$ cat config.mk
export PLATFORM = ihp-sg13g2
export DESIGN_NAME = debounce_pair
export DESIGN_NICKNAME = d
export VERILOG_FILES = /design/src/rtl/debounce_pair.sv
export SDC_FILE = /design/constraint.sdc
export NUM_CORES = 1
export LEC_CHECK = 0
export BUFFER_PORTS_ARGS = -buffer_cell sg13g2_buf_4
export CAP_MARGIN = 20
export CORE_AREA = 24 24 87 90
export DETAILED_ROUTE_END_ITERATION = 10
export DIE_AREA = 0 0 111 114
export PLACE_DENSITY = 0.55
export SLEW_MARGIN = 20
export SYNTH_ARGS = -nofsm -noshare
export SYNTH_HDL_FRONTEND = slang
export SYNTH_SLANG_ARGS = --single-unit
export TNS_END_PERCENT = 10
$ cat constraint.sdc
create_clock -name clk -period 0.8 [get_ports clk]
set_clock_uncertainty 0.1 [all_clocks]
set_input_delay 0.12 -clock clk [delete_from_list [all_inputs] [get_ports clk]]
set_output_delay 0.12 -clock clk [all_outputs]
set_load 0.02 [all_outputs]
$ cat src/rtl/debounce_pair.sv
// Two independent synchronize-and-debounce channels conditioning raw switch
// inputs for a two-input gate, with registered edge pulses and a stability flag.

module debounce_chan #(
    parameter int STABLE_CYCLES = 4,
    parameter int CNT_W         = 3
) (
    input  logic clk,
    input  logic reset,
    input  logic raw,
    output logic out,
    output logic rise,
    output logic fall,
    output logic stable
);

    localparam logic [CNT_W-1:0] CNT_LAST = CNT_W'(STABLE_CYCLES - 1);

    logic             s1;
    logic             s2;
    logic [CNT_W-1:0] cnt;

    // cnt == 0 with s2 == out is the idle state; a nonzero cnt means a change is pending
    always_ff @(posedge clk or posedge reset) begin
        if (reset) begin
            s1   <= 1'b0;
            s2   <= 1'b0;
            cnt  <= '0;
            out  <= 1'b0;
            rise <= 1'b0;
            fall <= 1'b0;
        end else begin
            s1   <= raw;
            s2   <= s1;
            rise <= 1'b0;
            fall <= 1'b0;
            if (s2 == out) begin
                cnt <= '0;
            end else if (cnt == CNT_LAST) begin
                // With STABLE_CYCLES == 1 this fires straight from the idle state
                out  <= s2;
                cnt  <= '0;
                rise <= s2;
                fall <= ~s2;
            end else begin
                cnt <= cnt + 1'b1;
            end
        end
    end

    assign stable = (cnt == '0) && (s2 == out);

endmodule

module debounce_pair #(
    parameter int STABLE_CYCLES = 4,
    parameter int CNT_W         = 3
) (
    input  logic clk,
    input  logic reset,
    input  logic raw_a,
    input  logic raw_b,
    output logic a,
    output logic b,
    output logic a_rise,
    output logic a_fall,
    output logic b_rise,
    output logic b_fall,
    output logic both_stable
);

    logic stable_a;
    logic stable_b;

    // The counter must be able to hold STABLE_CYCLES-1 without wrapping
    if (STABLE_CYCLES < 1 || STABLE_CYCLES > (2 ** CNT_W) - 1) begin : g_bad_cfg
        $error("debounce_pair: STABLE_CYCLES out of range for CNT_W");
    end

    debounce_chan #(
        .STABLE_CYCLES(STABLE_CYCLES),
        .CNT_W        (CNT_W)
    ) u_chan_a (
        .clk   (clk),
        .reset (reset),
        .raw   (raw_a),
        .out   (a),
        .rise  (a_rise),
        .fall  (a_fall),
        .stable(stable_a)
    );

    debounce_chan #(
        .STABLE_CYCLES(STABLE_CYCLES),
        .CNT_W        (CNT_W)
    ) u_chan_b (
        .clk   (clk),
        .reset (reset),
        .raw   (raw_b),
        .out   (b),
        .rise  (b_rise),
        .fall  (b_fall),
        .stable(stable_b)
    );

    assign both_stable = stable_a && stable_b;

endmodule

==> impl_metrics.json <==
{
  "drc_errors": 0,
  "cp_data_arrival_time_ns": 0.79,
  "grt_pass1_wl_mm": 2.64,
  "worstSetupStartpoint": "u_chan_b.cnt[1]",
  "drv_fanout": 0,
  "hp-class": "in -> async",
  "min_period_ns": 1.01,
  "rsz0062_at_grt": "true",
  "worst_slew_pin_slew_ns": 0.138,
  "initial_core_util_pct": 28.3,
  "drtIter0Drc": 22,
  "yosysTopAreaCell": "dfrbpq_1",
  "dp_hpwl_mm": 1.19,
  "die_x_um": 111,
  "ys_types": 10,
  "grt_max_degree": 9,
  "synthesis.nets": 50,
  "avgSynthCellArea_um2": 23.4,
  "vias": 399,
  "synth_compound_area_share_pct": 0,
  "crit_fanout": 2,
  "clkLatencyLatePin_ns": 0.18,
  "power_density_nw_per_um2": 1540,
  "final_common_cell": "buf_1",
  "core_um2": 3800,
  "antenna_found_initial": 0,
  "cp-start-kind": "register",
  "drive_gt1_share_pct": 35.4,
  "io_buffers": 10,
  "stdcell_area_um2": 1520,
  "num_antenna_cells": 0,
  "dr.pass1.iters": 2,
  "yosys.area_share.simple_pct": 14.8,
  "die_area_um2": 12700,
  "rr_worst_depth": 7,
  "maxCapViolCount": 0,
  "yosys_warnings": 1,
  "nets": 86,
  "required_ns": 0.58,
  "leakage_nw": 151,
  "vias_per_cell": 4.87,
  "finalPower_mw": 2.35,
  "syn2layout_area_growth_pct": 41.5,
  "root_buffer": "buf_2",
  "die_y_um": 114,
  "grt_pass1_vias": 438,
  "crit_end": "both_stable",
  "taps": 0,
  "synth.area.top_cells": "dfrbpq_1, xnor2_1, nor3_1",
  "cts_buffers": 5,
  "fmax_mhz": 993,
  "wl_per_cell_um": 19.6,
  "r2r_slack_ns": -0.15,
  "h-tree-depth": 2,
  "r2r-end": "u_chan_a.cnt[2]",
  "grt_remaining_overflow": 0,
  "ir_drop_mv": 3.81,
  "synthMuxAreaShare_pct": 3.37,
  "cp-end-kind": "primary output",
  "drt.antenna.violating_nets": 0,
  "synth_comb_area_leader": "simple AND/OR/NAND/NOR gates",
  "timing.final.ws_setup_ns": -0.207,
  "dp_slack_ns": -0.0573,
  "io_pins": 11,
  "cts.clk_slew.worst_paths_ns": 0.05,
  "placed_area_um2": 1340,
  "fp-row-count": 16,
  "status": "finished with violations",
  "synthCells": 46,
  "crit_type": "reg -> out",
  "timing.rr.start": "u_chan_a.s2",
  "final_hold_viol_count": 0,
  "slew_headroom_pct": 94.5,
  "place_congestion": 0.497,
  "clk_path_buf_depth": 2,
  "setup_violations": 7,
  "synth_top_area_share_pct": 72.8,
  "slew_viol_final": 0,
  "syn_area_um2": 1080,
  "grtUsageTotal_pct": 2.06,
  "synthXorXnorAreaFrac_pct": 5.40,
  "mostFrequentLayoutCells": "buf_1, dfrbpq_1, buf_4, buf_2, inv_1",
  "cts_tree": "done",
  "clock-sinks": 16,
  "routed_wl_mm": 1.61,
  "violations": "negative setup slack",
  "synth-seq-cells": 16,
  "yosysSeqAreaShare_pct": 72.8,
  "period_share_pct": 126
}
## power by group
part | total (mW) | switching [mW] | internal, mW
sequential | 1.36 | 0.0585 | 1.30
clock | 0.316 | 0.164 | 0.151
combinational | 0.676 | 0.287 | 0.390
## cell type report
class	instances	area, µm²
fillers	239	2280
flip-flops and latches	16	791
inverters	7	38.1
repair buffers	29	356
multi-input cells	23	278
clock buffers	7	59.9
## synth_stat cells
library cell,count
and2_1,2
nand3b_1,2
nor3_1,6
inv_1,7
nor2_1,5
and4_1,1
nor4_1,1
mux2_1,2
dfrbpq_1,16
xnor2_1,4
## metal layers
metal	global-route usage (%)	vias to the layer above	routed length [µm]
Metal1	-	231	-
Metal2	5.01	166	846
Metal5	0	-	0
Metal3	3.44	2	748
Metal4	0	0	16
## state kept, by name (all words and copies together) (netlist names)
register       count
u_chan_a.s2        1
u_chan_a.rise      1
u_chan_b.rise      1
u_chan_b.cnt       3
u_chan_a.fall      1
u_chan_b.s2        1
u_chan_a.out       1
u_chan_a.s1        1
u_chan_b.s1        1
u_chan_a.cnt       3
u_chan_b.out       1
u_chan_b.fall      1
## worst min path at each step
stage	startpoint	endpoint	slack, ns
after floorplan	raw_a	u_chan_a.s1	0.05
after global placement	u_chan_b.s1	u_chan_b.s2	0.08
after detailed placement	u_chan_a.s1	u_chan_a.s2	0.08
after CTS	reset	u_chan_a.fall	0.07
after global routing	reset	u_chan_a.fall	0.07
final	reset	u_chan_a.fall	0.07
## critical path: stages (launching register included)
cell	delay [ns]
dfrbpq_1	0.19
nor4_2	0.14
and4_2	0.21
buf_8	0.08
## what timing repair did
action / in CTS / in global routing
setup buffers: 4 / 0
hold buffers: 2 / 0
hold endpoints to repair: 2 / 0
pin swaps: 3 / 5
setup endpoints to repair: 5 / 12
resized for setup: 7 / 5
cloned: 0 / 0
## cell families (layout without fill, tap and decap cells)
logic type | after synthesis | after routing
multiplexers | 2 | 2
AND/OR/NAND/NOR | 17 | 17
flip-flops | 16 | 16
XOR/XNOR | 4 | 4
buffers and inverters | 7 | 43
## stage by stage
step | TNS [ns] | hold slack [ns] | cells | util, %
after floorplan | -0.0101 | 0.0522 | 46 | -
after CTS | -0.700 | 0.0740 | 82 | 39.1
final | -0.681 | 0.0731 | 82 | 40.0
after detailed placement | -0.0734 | 0.0848 | 69 | 35.1
after global routing | -1.34 | 0.0651 | 82 | 40.0
after global placement | -0.0539 | 0.0848 | 69 | 35.1
(Power assumes the default switching activity.)
